==> src/rtl/mux_arb_pkg.sv <==
// Shared types and constants for the round-robin mux arbiter.
package mux_arb_pkg;

  localparam int unsigned NUM_REQ = 4;
  localparam int unsigned SEL_W   = 2;

  typedef enum logic [1:0] {
    IDLE,
    GRANT,
    TURN
  } arb_state_t;

  typedef logic [SEL_W-1:0] req_idx_t;

  // One-hot grant vector for a requester index.
  function automatic logic [NUM_REQ-1:0] idx_onehot(input req_idx_t idx);
    return NUM_REQ'(1) << idx;
  endfunction

endpackage

==> src/rtl/rr_pick4.sv <==
// Rotating priority encoder: first set request after ptr, with wrap-around.
module rr_pick4
  import mux_arb_pkg::*;
(
  input  logic [NUM_REQ-1:0] req,
  input  req_idx_t           ptr,
  output logic               any,
  output req_idx_t           win
);

  // Scan from lowest priority (ptr itself) to highest (ptr+1) so the last hit wins.
  always_comb begin
    any = |req;
    win = '0;
    for (int i = NUM_REQ; i >= 1; i--) begin
      if (req[req_idx_t'(ptr + SEL_W'(i))]) begin
        win = req_idx_t'(ptr + SEL_W'(i));
      end
    end
  end

endmodule

==> src/rtl/mux_rr_arbiter.sv <==
// Round-robin owner arbiter for a shared 4:1 mux path, with turnaround and hold timeout.
module mux_rr_arbiter
  import mux_arb_pkg::*;
#(
  parameter int unsigned MAX_HOLD = 16
) (
  input  logic               clk,
  input  logic               rst_n,
  input  logic [NUM_REQ-1:0] req,
  input  logic [NUM_REQ-1:0] done,
  output logic [NUM_REQ-1:0] gnt,
  output logic [SEL_W-1:0]   sel,
  output logic               sel_valid,
  output logic               timeout,
  output logic [SEL_W-1:0]   owner
);

  localparam int unsigned CNT_RAW = $clog2(MAX_HOLD + 1);
  localparam int unsigned CNT_W   = (CNT_RAW < 1) ? 1 : CNT_RAW;

  arb_state_t          state_q, state_d;
  logic [NUM_REQ-1:0]  gnt_q, gnt_d;
  req_idx_t            owner_q, owner_d;
  req_idx_t            ptr_q, ptr_d;
  logic                valid_q, valid_d;
  logic                to_q, to_d;
  logic [CNT_W-1:0]    cnt_q, cnt_d;

  logic                pick_any;
  req_idx_t            pick_win;
  logic                rel_done;
  logic                rel_drop;
  logic                rel_hold;

  rr_pick4 u_pick (
    .req (req),
    .ptr (ptr_q),
    .any (pick_any),
    .win (pick_win)
  );

  // Release causes while owning; done/drop take precedence over the hold limit.
  assign rel_done = done[owner_q];
  assign rel_drop = ~req[owner_q];
  assign rel_hold = (MAX_HOLD != 0) && (cnt_q == CNT_W'(MAX_HOLD - 1));

  // State and output registers.
  always_ff @(posedge clk or negedge rst_n) begin
    if (!rst_n) begin
      state_q <= IDLE;
      gnt_q   <= '0;
      owner_q <= '0;
      ptr_q   <= req_idx_t'(NUM_REQ - 1);
      valid_q <= 1'b0;
      to_q    <= 1'b0;
      cnt_q   <= '0;
    end else begin
      state_q <= state_d;
      gnt_q   <= gnt_d;
      owner_q <= owner_d;
      ptr_q   <= ptr_d;
      valid_q <= valid_d;
      to_q    <= to_d;
      cnt_q   <= cnt_d;
    end
  end

  // Next-state and next-output logic.
  always_comb begin
    state_d = state_q;
    gnt_d   = gnt_q;
    owner_d = owner_q;
    ptr_d   = ptr_q;
    valid_d = valid_q;
    to_d    = 1'b0;
    cnt_d   = cnt_q;
    case (state_q)
      IDLE: begin
        if (pick_any) begin
          state_d = GRANT;
          gnt_d   = idx_onehot(pick_win);
          owner_d = pick_win;
          valid_d = 1'b1;
          cnt_d   = '0;
        end
      end
      GRANT: begin
        if (rel_done || rel_drop || rel_hold) begin
          state_d = TURN;
          gnt_d   = '0;
          valid_d = 1'b0;
          ptr_d   = owner_q;
          to_d    = ~(rel_done || rel_drop);
        end else if (cnt_q != {CNT_W{1'b1}}) begin
          cnt_d = cnt_q + CNT_W'(1);
        end
      end
      TURN: begin
        state_d = IDLE;
      end
      default: begin
        state_d = IDLE;
        gnt_d   = '0;
        valid_d = 1'b0;
      end
    endcase
  end

  assign gnt       = gnt_q;
  assign sel       = owner_q;
  assign owner     = owner_q;
  assign sel_valid = valid_q;
  assign timeout   = to_q;

endmodule

==> config.mk <==
export PLATFORM = asap7
export DESIGN_NAME = mux_rr_arbiter
export DESIGN_NICKNAME = d
export VERILOG_FILES = /design/src/rtl/mux_arb_pkg.sv /design/src/rtl/rr_pick4.sv /design/src/rtl/mux_rr_arbiter.sv
export SDC_FILE = /design/constraint.sdc
export NUM_CORES = 1
export LEC_CHECK = 0
export BUFFER_PORTS_ARGS = -buffer_cell BUFx2_ASAP7_75t_R
export CAP_MARGIN = 20
export CORE_MARGIN = 0.75
export CORE_UTILIZATION = 35
export CORNER = TC
export CTS_CLUSTER_DIAMETER = 15
export DETAILED_ROUTE_END_ITERATION = 10
export PLACE_DENSITY = 0.56
export SLEW_MARGIN = 20
export SYNTH_ARGS = -nofsm -noshare
export SYNTH_HDL_FRONTEND = slang
export SYNTH_SLANG_ARGS = --single-unit
export TNS_END_PERCENT = 10
==> constraint.sdc <==
# times in ps, capacitances in fF
create_clock -name clk -period 310 [get_ports clk]
set_input_delay 31 -clock clk [delete_from_list [all_inputs] [get_ports clk]]
set_output_delay 31 -clock clk [all_outputs]
set_load 2 [all_outputs]
==> asap7_excerpts/config.mk <==
# Excerpt of asap7/config.mk
# The design's config.mk overrides what is set with ?=.
export DONT_USE_CELLS          = *x1p*_ASAP7* *xp*_ASAP7*
export DONT_USE_CELLS          += SDF* ICG*
export MIN_ROUTING_LAYER       ?= M2
export MIN_CLK_ROUTING_LAYER   ?= M4
export MAX_ROUTING_LAYER       ?= M7
==> asap7_excerpts/tech.lef <==
# Excerpt of asap7/lef/asap7_tech_1x_201209.lef
LAYER M2
  TYPE ROUTING ;
  DIRECTION HORIZONTAL ;
  WIDTH 0.018 ;
  PITCH 0.045 0.036 ;
END M2
LAYER M3
  TYPE ROUTING ;
  DIRECTION VERTICAL ;
  PITCH 0.036 ;
  WIDTH 0.018 ;
END M3
LAYER M4
  TYPE ROUTING ;
  DIRECTION HORIZONTAL ;
  PITCH 0.048 ;
  WIDTH 0.024 ;
END M4
LAYER M5
  TYPE ROUTING ;
  DIRECTION VERTICAL ;
  PITCH 0.048 ;
  WIDTH 0.024 ;
END M5
LAYER M6
  TYPE ROUTING ;
  DIRECTION HORIZONTAL ;
  PITCH 0.064 ;
  WIDTH 0.032 ;
END M6
LAYER M7
  TYPE ROUTING ;
  DIRECTION VERTICAL ;
  PITCH 0.064 ;
  WIDTH 0.032 ;
  TYPE ROUTING ;
  DIRECTION VERTICAL ;
END M7
# Excerpt of asap7/lef/asap7sc7p5t_28_R_1x_220121a.lef
SITE asap7sc7p5t
  CLASS CORE ;
  SIZE 0.054 BY 0.270 ;
END asap7sc7p5t
==> asap7_excerpts/setRC.tcl <==
# Excerpt of asap7/setRC.tcl
# Resistance in kohm and capacitance in fF, per um of wire. Final timing uses extracted values instead.
set_layer_rc -layer M2 -resistance 4.62311E-02 -capacitance 1.84542E-01
set_layer_rc -layer M3 -resistance 3.63251E-02 -capacitance 1.53955E-01
set_layer_rc -layer M4 -resistance 2.03083E-02 -capacitance 1.89434E-01
set_layer_rc -layer M5 -resistance 1.93005E-02 -capacitance 1.71593E-01
set_layer_rc -layer M6 -resistance 1.18619E-02 -capacitance 1.76146E-01
set_layer_rc -layer M7 -resistance 1.25311E-02 -capacitance 1.47030E-01
set_wire_rc -signal -resistance 3.23151E-02 -capacitance 1.73323E-01
set_wire_rc -clock -resistance 5.13971E-02 -capacitance 1.44549E-01
==> asap7_excerpts/cells.lib <==
/* Excerpt of the cell library that the flow read, with its values unchanged. It holds, for a
   selection of cell families, the type with the most total area after synthesis of the first run.
   Some cells of the worst setup path after synthesis of the first run are included. Delay tables
   are given for some arcs of that path, cut to the rows and columns near its slews and loads. The
   other tables are samples, cut to their first index points. All files have the units and
   conditions of the first. Other cells, attributes and tables are omitted. */
/* asap7/lib/NLDM/asap7sc7p5t_AO_RVT_TT_nldm_211120.lib.gz */
library (asap7sc7p5t_AO_RVT_TT_nldm_211120) {
  delay_model : table_lookup;
  capacitive_load_unit (1,ff);
  leakage_power_unit : "1pW";
  time_unit : "1ps";
  voltage_unit : "1V";
  nom_temperature : 25;
  nom_voltage : 0.7;
  operating_conditions (PVT_0P7V_25C) {
    process : 1;
    temperature : 25;
    voltage : 0.7;
  }
  lu_table_template (delay_template_7x7_x1) {
    variable_1 : input_net_transition;
    variable_2 : total_output_net_capacitance;
  }
  cell (AO21x2_ASAP7_75t_R) {
    area : 0.10206;
    pin (Y) {
      direction : output;
      function : "(A1 * A2) + (B)";
      max_capacitance : 92.16;
      timing () {
        related_pin : "A1";
        timing_sense : positive_unate;
        timing_type : combinational;
        cell_fall (delay_template_7x7_x1) {
          index_1 ("10, 20");
          index_2 ("1.44, 2.88, 5.76");
          values ( \
            "25.6917, 29.1681, 34.9186", \
            "28.9825, 32.4551, 38.2093" \
          );
        }
      }
    }
    pin (A1) {
      direction : input;
      capacitance : 0.556339;
    }
    pin (A2) {
      direction : input;
      capacitance : 0.5718;
    }
    pin (B) {
      direction : input;
      capacitance : 0.572446;
    }
  }
}
/* asap7/lib/NLDM/asap7sc7p5t_INVBUF_RVT_TT_nldm_220122.lib.gz */
library (asap7sc7p5t_INVBUF_RVT_TT_nldm_211120) {
  lu_table_template (delay_template_7x7_x1) {
    variable_1 : input_net_transition;
    variable_2 : total_output_net_capacitance;
  }
  cell (BUFx6f_ASAP7_75t_R) {
    area : 0.1458;
    pin (Y) {
      direction : output;
      function : "A";
      max_capacitance : 184.32;
      timing () {
        related_pin : "A";
        timing_sense : positive_unate;
        timing_type : combinational;
        cell_fall (delay_template_7x7_x1) {
          index_1 ("5, 10, 20");
          index_2 ("2.88, 5.76, 11.52, 23.04");
          values ( \
            "15.8558, 18.1043, 21.8641, 28.5753", \
            "17.6858, 19.9362, 23.7036, 30.4251", \
            "21.2604, 23.4789, 27.2467, 33.9522" \
          );
        }
      }
    }
    pin (A) {
      direction : input;
      capacitance : 1.20287;
    }
  }
  cell (INVx1_ASAP7_75t_R) {
    area : 0.04374;
    leakage_power () {
      value : 51.1588;
    }
    pin (Y) {
      direction : output;
      function : "!A";
      max_capacitance : 46.08;
    }
    pin (A) {
      direction : input;
      capacitance : 0.619928;
    }
  }
  cell (INVx3_ASAP7_75t_R) {
    area : 0.0729;
    pin (Y) {
      direction : output;
      function : "!A";
      max_capacitance : 92.16;
      timing () {
        related_pin : "A";
        timing_sense : negative_unate;
        timing_type : combinational;
        cell_fall (delay_template_7x7_x1) {
          index_1 ("40, 80, 160");
          index_2 ("2.88, 5.76, 11.52");
          values ( \
            "14.5221, 19.9901, 28.1584", \
            "19.1248, 26.7309, 38.0251", \
            "24.9279, 35.4328, 51.2369" \
          );
        }
      }
    }
    pin (A) {
      direction : input;
      capacitance : 1.76686;
    }
  }
}
/* asap7/lib/NLDM/asap7sc7p5t_OA_RVT_TT_nldm_211120.lib.gz */
library (asap7sc7p5t_OA_RVT_TT_nldm_211120) {
  cell (OAI22x1_ASAP7_75t_R) {
    area : 0.1458;
    leakage_power () {
      value : 175.944;
    }
    pin (Y) {
      direction : output;
      function : "(!A1 * !A2) + (!B1 * !B2)";
      max_capacitance : 46.08;
    }
    pin (A1) {
      direction : input;
      capacitance : 1.07027;
    }
    pin (A2) {
      direction : input;
      capacitance : 1.2082;
    }
    pin (B1) {
      direction : input;
      capacitance : 0.978748;
    }
    pin (B2) {
      direction : input;
      capacitance : 1.12179;
    }
  }
}
/* asap7/lib/NLDM/asap7sc7p5t_SEQ_RVT_TT_nldm_220123.lib */
library (asap7sc7p5t_SEQ_RVT_TT_nldm_220123) {
  lu_table_template (delay_template_7x7) {
    variable_1 : input_net_transition;
    variable_2 : total_output_net_capacitance;
  }
  power_lut_template (passive_power_template_7x1) {
    variable_1 : input_transition_time;
  }
  cell (DFFASRHQNx1_ASAP7_75t_R) {
    area : 0.37908;
    leakage_power () {
      value : 288.555;
    }
    pin (QN) {
      direction : output;
      function : "IQN";
      max_capacitance : 46.08;
      timing () {
        related_pin : "CLK";
        timing_sense : non_unate;
        timing_type : rising_edge;
        cell_rise (delay_template_7x7) {
          index_1 ("5, 10");
          index_2 ("2.88, 5.76");
          values ( \
            "65.0016, 79.1087", \
            "66.7304, 80.8384" \
          );
        }
      }
    }
    pin (CLK) {
      direction : input;
      capacitance : 0.462899;
      internal_power () {
        when : "(!D * !RESETN * !SETN * !QN)";
        rise_power (passive_power_template_7x1) {
          index_1 ("5, 10, 20");
          values ( \
            "0.267014, 0.264108, 0.259228" \
          );
        }
      }
    }
    pin (D) {
      direction : input;
      capacitance : 0.561679;
    }
    pin (RESETN) {
      direction : input;
      capacitance : 0.73979;
    }
    pin (SETN) {
      direction : input;
      capacitance : 1.07945;
    }
    ff (IQN,IQNN) {
      clear : "!SETN";
      clocked_on : "CLK";
      next_state : "!D";
      preset : "!RESETN";
    }
  }
}
/* asap7/lib/NLDM/asap7sc7p5t_SIMPLE_RVT_TT_nldm_211120.lib.gz */
library (asap7sc7p5t_SIMPLE_RVT_TT_nldm_211120) {
  lu_table_template (delay_template_7x7_x1) {
    variable_1 : input_net_transition;
    variable_2 : total_output_net_capacitance;
  }
  cell (AND4x1_ASAP7_75t_R) {
    area : 0.10206;
    leakage_power () {
      value : 92.1278;
    }
    pin (Y) {
      direction : output;
      function : "(A * B * C * D)";
      max_capacitance : 46.08;
      timing () {
        related_pin : "A";
        timing_sense : positive_unate;
        timing_type : combinational;
        cell_fall (delay_template_7x7_x1) {
          index_1 ("20, 40");
          index_2 ("0.72, 1.44");
          values ( \
            "19.2464, 21.9244", \
            "23.9069, 26.7609" \
          );
        }
      }
    }
    pin (A) {
      direction : input;
      capacitance : 0.59462;
    }
    pin (B) {
      direction : input;
      capacitance : 0.552521;
    }
    pin (C) {
      direction : input;
      capacitance : 0.549304;
    }
    pin (D) {
      direction : input;
      capacitance : 0.567779;
    }
  }
  cell (OR4x1_ASAP7_75t_R) {
    area : 0.10206;
    leakage_power () {
      value : 88.8269;
    }
    pin (Y) {
      direction : output;
      function : "(A) + (B) + (C) + (D)";
      max_capacitance : 46.08;
      timing () {
        related_pin : "D";
        timing_sense : positive_unate;
        timing_type : combinational;
        cell_fall (delay_template_7x7_x1) {
          index_1 ("5, 10, 20");
          index_2 ("0.72, 1.44");
          values ( \
            "36.674, 40.7448", \
            "37.6846, 41.7428", \
            "39.549, 43.6281" \
          );
        }
      }
    }
    pin (A) {
      direction : input;
      capacitance : 0.596175;
    }
    pin (B) {
      direction : input;
      capacitance : 0.551855;
    }
    pin (C) {
      direction : input;
      capacitance : 0.547777;
    }
    pin (D) {
      direction : input;
      capacitance : 0.567232;
    }
  }
}
# --- Cells and area after synthesis of the first run, for the excerpt's cell types ---
synth_cells_by_type:
  columns: ["cell_type", "n", "total_area_um2"]
  rows:
  - ["DFFASRHQNx1", 17, 6.444]
  - ["INVx1", 21, 0.919]
  - ["AND4x1", 6, 0.612]
  - ["OR4x1", 6, 0.612]
  - ["OAI22x1", 4, 0.583]
  - ["BUFx6f", 2, 0.292]
  - ["INVx3", 2, 0.146]
  - ["AO21x2", 1, 0.102]
  - ["other types (20)", 55, 5.803]
  - ["all cells", 114, 15.513]

# --- Worst setup path after synthesis of the first run, arc by arc ---
# Ideal clock, no wire load.
synth_launch:
  kind: "flip-flop to flip-flop"
  launch_clk_at_ps: 0.0
synth_path_arcs:
  columns: ["cell_type", "pins", "edge_in_out", "input_transition_ps", "fanout", "output_load_fF", "cell_delay_ps"]
  rows:
  - ["DFFASRHQNx1", "CLK to QN", "rise to rise", 0.0, 6, 4.55, 71.4]
  - ["INVx3", "A to Y", "rise to fall", 53.2, 7, 5.30, 21.2]
  - ["AND4x1", "A to Y", "fall to fall", 23.9, 1, 0.57, 19.6]
  - ["OR4x1", "D to Y", "fall to fall", 8.5, 1, 1.20, 40.1]
  - ["BUFx6f", "A to Y", "fall to fall", 17.5, 8, 5.85, 22.7]
  - ["AO21x2", "A1 to Y", "fall to fall", 11.4, 5, 4.17, 32.2]
  - ["AOI22x1", "B2 to Y", "fall to rise", 20.3, 1, 0.56, 15.3]
synth_path_end:
  arrival_time_ps: 222.5
  required_ps: 283.0
  slack_ps: 60.5

==> qor.yml, run 1 <==
power_frac_comb_pct: 54.0
initial_utilization_pct: 36.0
numCtsBuffers: 3
clk_latency_ps: 44
ys_ff_latch: 17
drc: 0
power.density_mw_per_mm2: 17400
syn_area_um2: 15.5
hold_viol_final: 0
root_buffer: "BUFx2"
cts_setup_buffers: 0
seq_area_frac_synth_pct: 41.5
io_pins: 20
die_w_um: 8.16
port_buffers: 19
fin_nets: 160
place_congestion: 0.540
clk_path_buf_depth: 2
hold_class: "in2async"
syn-instance-count: 114
cts_num_sinks: 17
internal-power_uw: 175
power.switching_uw: 152
ys_types: 28
wl_m4_um: 23
sw_frac_of_total_pct: 46.5
drtIter0Drc: 26
final_cell_mix: "BUFx2, INVx1, DFFASRHQNx1, TIEHIx1"
fin_cells: 197
finalCritPeriodShare_pct: 86.1
ir_worst_vdd_mv: 2.72
required_ps: 353
cts.clk_slew.worst_paths_ps: 29
grt_max_degree: 18
seqCellArea_um2: 6.44
fin_area_um2: 18.9
p_leak_uw: 0.0116
cp_cell_sequence: "INVx3 -> AND4x1 -> OR4x1 -> AO21x2 -> AO32x1"
status: "finished, final reports clean"
cts.htree.levels: 1
grt_pass1_wl_um: 493
relSlewSlack_pct: 74.8
rows: 24
worstSetupPathType: "reg2reg"
tightest_slew_ps: 80.6
dpl.hpwl_um: 246
finalCriticalPeriod_ps: 267
avgViaCountPerCell: 6.16
seqPwrFrac_pct: 36.1
synth.avg_cell_area_um2: 0.136
slew_violations: 0
drt-total-wl_um: 299
power_frac_clock_pct: 9.9
grt-ovfl-total: 0
dpl.cell_count: 192
m3_length_um: 145
rsz0062_at_grt: "no"
final_common_cell: "BUFx2"
drive_gt1_share_pct: 28.9
setup_viol_count_final: 0
syn2layout_area_growth_pct: 21.6
core_area_um2: 43.0
cts_tree: "done"
fin_skew_ps: 4.03
cp_max_fo: 8
yosysWarnings: 1
wl_per_cell_um: 1.52
grtUsageTotal_pct: 5.88
cp_slowest_stage_delay_ps: 83
placed_cell_area_um2: 18.5
m2Wirelength_um: 115
worst_setup_path_end_kind: "flip-flop"
setup_slack_ps: 43.0
cp-start-kind: "flip-flop"
pre_cts_slack_ps: 43.0
firstDrtPassIters: 2
diodes: 0
first_global_vias: 1137
arrival_ps: 310
cap_viol_max_count: 0
ant_nets: 0
vias: 1214
die_h_um: 8.16
holdWs_ps: 5.45
fmax_ghz: 3.74
crit_slowest_cell: "DFFASRHQNx1"
tns_ps: 0
die-area_um2: 66.5
fillers: 233
multiInputGateArea_um2: 7.38
cells by family (layout without fill, tap and decap cells):
family                 after synthesis  count (layout)  share of synthesized area (%)
DFF                                 17              17                           41.5
buffers and inverters               29              48                           10.6
other                                1              17                          0.282
AOI/OAI and AO/OA                   29              29                           23.7
and+or+nand+nor                     38              38                           23.9
registers in the layout, indices dropped and copies added, names as in the netlist:
name,count
owner,2
gnt,4
ptr_q,2
cnt_q,5
sel_valid,1
timeout,1
state_q,2
power groups by stage:
| stage | logic, uW | registers (uW) | clock network [uW] |
|---|---|---|---|
| 2_1_floorplan | 161 | 112 | 0 |
| 6_report | 177 | 118 | 32.4 |
| 3_5_place_dp | 177 | 120 | 0 |
| 4_1_cts | 178 | 118 | 33.1 |
| 5_1_grt | 188 | 121 | 35.8 |
| 3_3_place_gp | 176 | 120 | 0 |
Yosys cell counts, drive strengths merged:
cell	number	area (um^2)
OAI22	4	0.583
AND3	5	0.437
OR2	1	0.0875
NAND3	1	0.160
NOR3	1	0.160
NOR2	2	0.175
AOI221	2	0.408
OR5	2	0.233
DFFASRHQN	17	6.44
AO21	6	0.539
BUF	6	0.583
OR3	4	0.350
TIEHI	1	0.0437
AND2	6	0.525
AOI22	2	0.292
NAND2	4	0.350
AOI21	3	0.350
OA21	3	0.306
OA211	4	0.467
INV	23	1.06
AO31	1	0.233
OR4	6	0.612
AO32	3	0.350
AO221	1	0.146
AND4	6	0.612
final cells by class:
cell class              count  area share [%]
well taps                  48            7.42
clock buffers               4            1.55
tie cells                  17            3.94
inverters                  23            5.64
multi-input cells          67            39.1
repair buffers             21            8.19
flip-flops and latches     17            34.2
stage by stage:
stage                     total power (uW)  util (%)
after floorplan                        273         -
after global placement                 296      43.0
after detailed placement               298      43.0
after CTS                              330      43.8
after global routing                   345      43.8
final                                  328      43.8
path summary, 6_finish.rpt:
| check | from | slack, ps | to | cells past startpoint |
|---|---|---|---|---|
| worst max-delay path | owner[1]$_DFFE_PN0P_ | 43 | cnt_q[3]$_DFFE_PN0P_ | 5 |
| worst min-delay path | rst_n | 5 | gnt[2]$_DFFE_PN0P_ | 2 |
| worst max register to register | owner[1]$_DFFE_PN0P_ | 43 | cnt_q[3]$_DFFE_PN0P_ | 5 |
| worst min register to register | gnt[3]$_DFFE_PN0P_ | 56 | gnt[3]$_DFFE_PN0P_ | 1 |
| max in group asynchronous | rst_n | 257 | ptr_q[0]$_DFFE_PN1P_ | 2 |
| min in group clk | req[2] | 34 | gnt[3]$_DFFE_PN0P_ | 4 |
critical path, delay by kind of cell (launching register included):
family / cells / cell delay, ps
AOI/OAI and AO/OA: 2 / 78
buffers and inverters: 1 / 20
DFF: 1 / 83
and+or+nand+nor: 2 / 82
what timing repair did:
item,in CTS,in global routing
hold buffers,1,0
endpoints found under the hold margin,15,0
setup endpoints to repair,0,0
gates resized for setup,0,0
routing by layer:
| layer | global-route usage, % | vias to the layer above | share of wire (%) |
|---|---|---|---|
| M1 | - | 457 | - |
| M2 | 12.3 | 671 | 38 |
| M6 | 0 | 0 | 0 |
| M5 | 2.81 | 0 | 5.0 |
| M4 | 2.11 | 18 | 7.7 |
| M7 | 0 | - | 0 |
| M3 | 11.5 | 68 | 48 |
No activity file was read; power rests on OpenSTA's default activity.
==> run 2, diff against run 1 <==
- CORE_MARGIN: 0.75 -> 1
- CTS_BUF_LIST: default -> BUFx2_ASAP7_75t_R BUFx4_ASAP7_75t_R BUFx8_ASAP7_75t_R
- SKIP_LAST_GASP: default -> 1
==> run 2 against run 1 <==
Clock power barely moved. Register-to-register slack barely moved. Design area did not move. Sequential power barely moved. Final cell count did not move. Hold slack improved by 0.26 ps. Critical endpoint is now cnt_q[0]$_DFFE_PN0P_.
==> qor.yml, run 2 (synthesis results as in run 1) <==
fin_area_um2: 18.9  # unchanged
cts_num_sinks: 17  # unchanged
worst_setup_path_end_kind: "flip-flop"
worstSetupPathType: "reg2reg"
utilization_pct: 44.2  # +0.36 points
die_h_um: 8.66  # +6.1%
grt-ovfl-total: 0  # unchanged
m3_length_um: 146  # +0.69%
cts_setup_buffers: 0  # unchanged
setup_viol_count_final: 0  # unchanged
fin_nets: 160  # unchanged
cts.htree.levels: 1  # unchanged
ir_worst_vdd_mv: 2.82  # +3.8%
clk_latency_ps: 44  # about the same
tightest_slew_ps: 81.3  # +0.692 ps
holdWs_ps: 5.71  # +0.258 ps
clk_path_buf_depth: 2  # unchanged
cts.clk_slew.worst_paths_ps: 29  # about the same
final_common_cell: "BUFx2"
root_buffer: "BUFx2"
setup_slack_ps: 42.3  # -0.663 ps
cp-start-kind: "flip-flop"
finalCriticalPeriod_ps: 268  # +0.663 ps
placed_cell_area_um2: 18.5  # unchanged
diodes: 0  # unchanged
cts_hold_buffers: 1  # unchanged
drtIter0Drc: 17  # -35%
tns_ps: 0  # unchanged
io_pins: 20  # unchanged
largest_register: "cnt_q"
wl_m4_um: 19  # -17%
p_leak_uw: 0.0116  # unchanged
drt-total-wl_um: 312  # +4.3%
vias: 1202  # -0.99%
cp_max_fo: 8  # unchanged
ant_nets: 0  # unchanged
initial_utilization_pct: 36.3  # +0.30 points
rsz0062_at_grt: "no"
final_cell_mix: "BUFx2, INVx1, DFFASRHQNx1, TIEHIx1"
syn2layout_area_growth_pct: 21.6  # unchanged
status: "finished, final reports clean"
die_w_um: 8.66  # +6.1%
numCtsBuffers: 3  # unchanged
fin_skew_ps: 3.92  # -0.108 ps
slew_violations: 0  # unchanged
fillers: 238  # +2.1%
worstReg2RegStart: "owner[1]$_DFFE_PN0P_"
m2Wirelength_um: 133  # +16%
core_area_um2: 42.7  # -0.81%
relSlewSlack_pct: 74.6  # -0.22 points
grtUsageTotal_pct: 5.30  # -0.57 points
port_buffers: 19  # unchanged
dpl.hpwl_um: 246  # -0.16%
grt_max_degree: 18  # unchanged
pre_cts_slack_ps: 41.7  # -1.31 ps
required_ps: 338  # -15 ps
firstDrtPassIters: 2  # unchanged
grt_pass1_wl_um: 507  # +2.8%
largest_register_ffs: 5  # unchanged
rr_endpoint: "cnt_q[0]$_DFFE_PN0P_"
hold_viol_final: 0  # unchanged
hold_class: "in2async"
cap_viol_max_count: 0  # unchanged
first_global_vias: 1115  # -1.9%
rr_worst_depth: 5  # unchanged
drc: 0  # unchanged
ctsResizeCount: 0  # unchanged
drive_gt1_share_pct: 28.9  # unchanged
finalCritPeriodShare_pct: 86.4  # +0.21 points
wl_per_cell_um: 1.58  # +4.3%
die-area_um2: 74.9  # +13%
cts_tree: "done"
fmax_ghz: 3.74  # -0.25%
r2r_setup_slack_ps: 42  # about the same
place_congestion: 0.496  # -8.1%
power.density_mw_per_mm2: 17400  # +0.36%
rows: 24  # unchanged
arrival_ps: 296  # -15 ps
avgViaCountPerCell: 6.10  # -0.99%
run 2: cell counts in the layout (fill, tap and decap cells not counted):
No cell type changed its count.
run 2: cell type report:
class                           count  area [um^2]  share of cell area (%)
Clock buffer                        4        0.292                    1.55
Sequential cell                    17         6.44                    34.2
Tie cell                           17        0.744                    3.94
Inverter                           23         1.06                    5.64
Multi-Input combinational cell     67         7.38                    39.1
Tap cell                           48         1.40                    7.42
Timing Repair Buffer               21         1.55                    8.19
run 2: worst max-delay path, stage by stage, from the launching register on:
cell and delay [ps]:
DFFASRHQNx1 83, INVx3 20, AND4x1 21, OR4x1 62, AO21x2 47, AOI22x1 16
run 2: worst max-delay path by stage:
stage / from / end / depth (start not counted)
after global routing: owner[0]$_DFFE_PN0P_ / gnt[2]$_DFFE_PN0P_ / 5
after detailed placement: owner[0]$_DFFE_PN0P_ / ptr_q[1]$_DFFE_PN1P_ / 5
after floorplan: owner[0]$_DFFE_PN0P_ / cnt_q[0]$_DFFE_PN0P_ / 6
final: owner[1]$_DFFE_PN0P_ / cnt_q[0]$_DFFE_PN0P_ / 5
after global placement: owner[0]$_DFFE_PN0P_ / cnt_q[0]$_DFFE_PN0P_ / 5
after CTS: owner[0]$_DFFE_PN0P_ / cnt_q[0]$_DFFE_PN0P_ / 5
run 2: routing by layer:
| metal | track usage [%] | part of all wire, % |
|---|---|---|
| M5 | 2.34 | 4.2 |
| M7 | 0 | 0 |
| M3 | 9.90 | 47 |
| M2 | 12.3 | 43 |
| M4 | 1.36 | 6.1 |
| M6 | 0 | 0 |
run 2: through the flow:
stage | instances | power (uW)
after CTS | 197 | 331
final | 197 | 329
after global placement | 192 | 297
after global routing | 197 | 344
after detailed placement | 192 | 299
after floorplan | 130 | 273
run 2: power breakdown:
group	switching [uW]	leakage [uW]	internal, uW
clock network	19.3	0.000273	13.2
logic	104	0.00854	74.0
registers	30.5	0.00274	88.0
==> run 3, diff against run 2 <==
- CORE_UTILIZATION: 35 -> 41
- PLACE_DENSITY: 0.56 -> 0.66
- REMOVE_ABC_BUFFERS: default -> 1
==> run 3 against run 2 <==
Power is 0.74% lower. Sequential share of layout area increased by 0.24 points. Fmax hardly changed. Clock power shrank 3%. Via count is 1.2% lower. Register-to-register slack hardly changed. Critical endpoint is now cnt_q[3]$_DFFE_PN0P_.
==> qor.yml, run 3 (synthesis results as in run 1) <==
status: "finished, final reports clean"
port_buffers: 19  # unchanged
drive_gt1_share_pct: 28.9  # unchanged
hold_class: "in2async"
relSlewSlack_pct: 75.2  # +0.62 points
fin_nets: 160  # unchanged
m3_length_um: 142  # -2.7%
cts.htree.levels: 1  # unchanged
numCtsBuffers: 3  # unchanged
fmax_ghz: 3.74  # about the same
root_buffer: "BUFx2"
required_ps: 352  # +14 ps
m2Wirelength_um: 107  # -20%
arrival_ps: 310  # +14 ps
ir_worst_vdd_mv: 3.82  # +35%
diodes: 0  # unchanged
rsz0062_at_grt: "no"
largest_register_ffs: 5  # unchanged
power.density_mw_per_mm2: 17400  # about the same
rows: 22  # -8.3%
place_congestion: 0.521  # +5.0%
dpl.cell_count: 188  # -2.1%
wl_m4_um: 20  # +5.3%
avgViaCountPerCell: 6.16  # +0.88%
finalCritPeriodShare_pct: 86.4  # about the same
power_frac_clock_pct: 9.7  # -0.2 points
holdWs_ps: 2.85  # -2.85 ps
vias: 1188  # -1.2%
cts.clk_slew.worst_paths_ps: 31  # +2 ps
worstReg2RegStart: "owner[0]$_DFFE_PN0P_"
core_area_um2: 36.2  # -15%
cts_num_sinks: 17  # unchanged
fin_area_um2: 18.7  # -0.70%
fin_skew_ps: 4.52  # +0.592 ps
grtUsageTotal_pct: 5.50  # +0.19 points
cp-start-kind: "flip-flop"
cts_tree: "done"
ctsResizeCount: 0  # unchanged
largest_register: "cnt_q"
clk_path_buf_depth: 2  # unchanged
slew_violations: 0  # unchanged
grt-ovfl-total: 0  # unchanged
power_frac_comb_pct: 54.2  # about the same
cp_max_fo: 8  # unchanged
seqPwrFrac_pct: 36.2  # about the same
tns_ps: 0  # unchanged
initial_utilization_pct: 42.8  # +6.5 points
drc: 0  # unchanged
drtIter0Drc: 32  # +15
worstSetupPathType: "reg2reg"
tightest_slew_ps: 79.3  # -2.00 ps
fin_cells: 193  # -2.0%
hold_viol_final: 0  # unchanged
cap_viol_max_count: 0  # unchanged
die_h_um: 8.15  # -5.8%
ant_nets: 0  # unchanged
internal-power_uw: 173  # -1.4%
grt_max_degree: 18  # unchanged
final_cell_mix: "BUFx2, INVx1, DFFASRHQNx1, TIEHIx1"
sw_frac_of_total_pct: 47.1  # +0.33 points
grt_pass1_wl_um: 465  # -8.3%
finalCriticalPeriod_ps: 268  # +0.00530 ps
final_common_cell: "BUFx2"
rr_worst_depth: 5  # unchanged
firstDrtPassIters: 2  # unchanged
clk_latency_ps: 45  # about the same
power.switching_uw: 154  # about the same
first_global_vias: 1088  # -2.4%
worst_setup_path_end_kind: "flip-flop"
dpl.hpwl_um: 234  # -4.8%
die_w_um: 8.15  # -5.8%
io_pins: 20  # unchanged
wl_per_cell_um: 1.49  # -6.1%
placed_cell_area_um2: 18.4  # -0.63%
p_leak_uw: 0.0115  # -0.15%
syn2layout_area_growth_pct: 20.8
die-area_um2: 66.4  # -11%
setup_viol_count_final: 0  # unchanged
drt-total-wl_um: 287  # -8.0%
rr_endpoint: "cnt_q[3]$_DFFE_PN0P_"
r2r_setup_slack_ps: 42  # about the same
[run 3: changes by cell type in the layout (fill, tap and decap cells not counted)]
cell | before | now
BUFx2 | 24 | 23
INVx2 | 0 | 1
[run 3: through the flow]
stage / utilization (%) / power [uW] / setup slack [ps]
finish: 51.7 / 326 / 42.3
global route: 51.7 / 340 / 35.8
CTS: 51.7 / 328 / 45.7
detailed placement: 50.7 / 297 / 44.2
global placement: 50.7 / 295 / 48.0
floorplan: - / 255 / 49.5
[run 3: cell type report]
cell class	instances	area, um^2
clock buffers	3	0.219
inverters	23	1.06
repair buffers	21	1.55
clock inverters	1	0.0583
well taps	44	1.28
multi-input cells	67	7.38
flip-flops and latches	17	6.44
fillers	189	17.5
tie cells	17	0.744
[run 3: power groups by stage]
stage               clock, uW  sequential [uW]  combinational (uW)
global route             33.9              120                 186
global placement            0              120                 175
floorplan                   0              119                 136
detailed placement          0              120                 177
finish                   31.5              118                 177
CTS                      32.4              118                 178
[run 3: per-layer routing]
layer	GRT usage [%]	share of wire (%)
M7	0	0
M6	0	0
M5	2.79	5.6
M4	1.67	7.0
M3	10.9	49
M2	11.6	37
[run 3: worst max path at each step]
stage                    startpoint                   end  slack, ps  depth (start not counted)
6_report       owner[0]$_DFFE_PN0P_  cnt_q[3]$_DFFE_PN0P_         42                          5
5_1_grt        owner[0]$_DFFE_PN0P_  cnt_q[3]$_DFFE_PN0P_         36                          5
4_1_cts        owner[0]$_DFFE_PN0P_  cnt_q[0]$_DFFE_PN0P_         46                          5
3_5_place_dp   owner[0]$_DFFE_PN0P_  ptr_q[0]$_DFFE_PN1P_         44                          5
3_3_place_gp   owner[0]$_DFFE_PN0P_  cnt_q[0]$_DFFE_PN0P_         48                          5
2_1_floorplan  owner[0]$_DFFE_PN0P_  cnt_q[0]$_DFFE_PN0P_         50                          5
[run 3: repair_timing]
action,CTS,global route
setup buffers,0,0
endpoints found under the hold margin,15,0
hold buffers,1,0
[run 3: critical path: stages (launching register included)]
cell and delay [ps]:
DFFASRHQNx1 84, INVx3 20, AND4x1 20, OR4x1 61
AO21x2 46, AO32x1 31
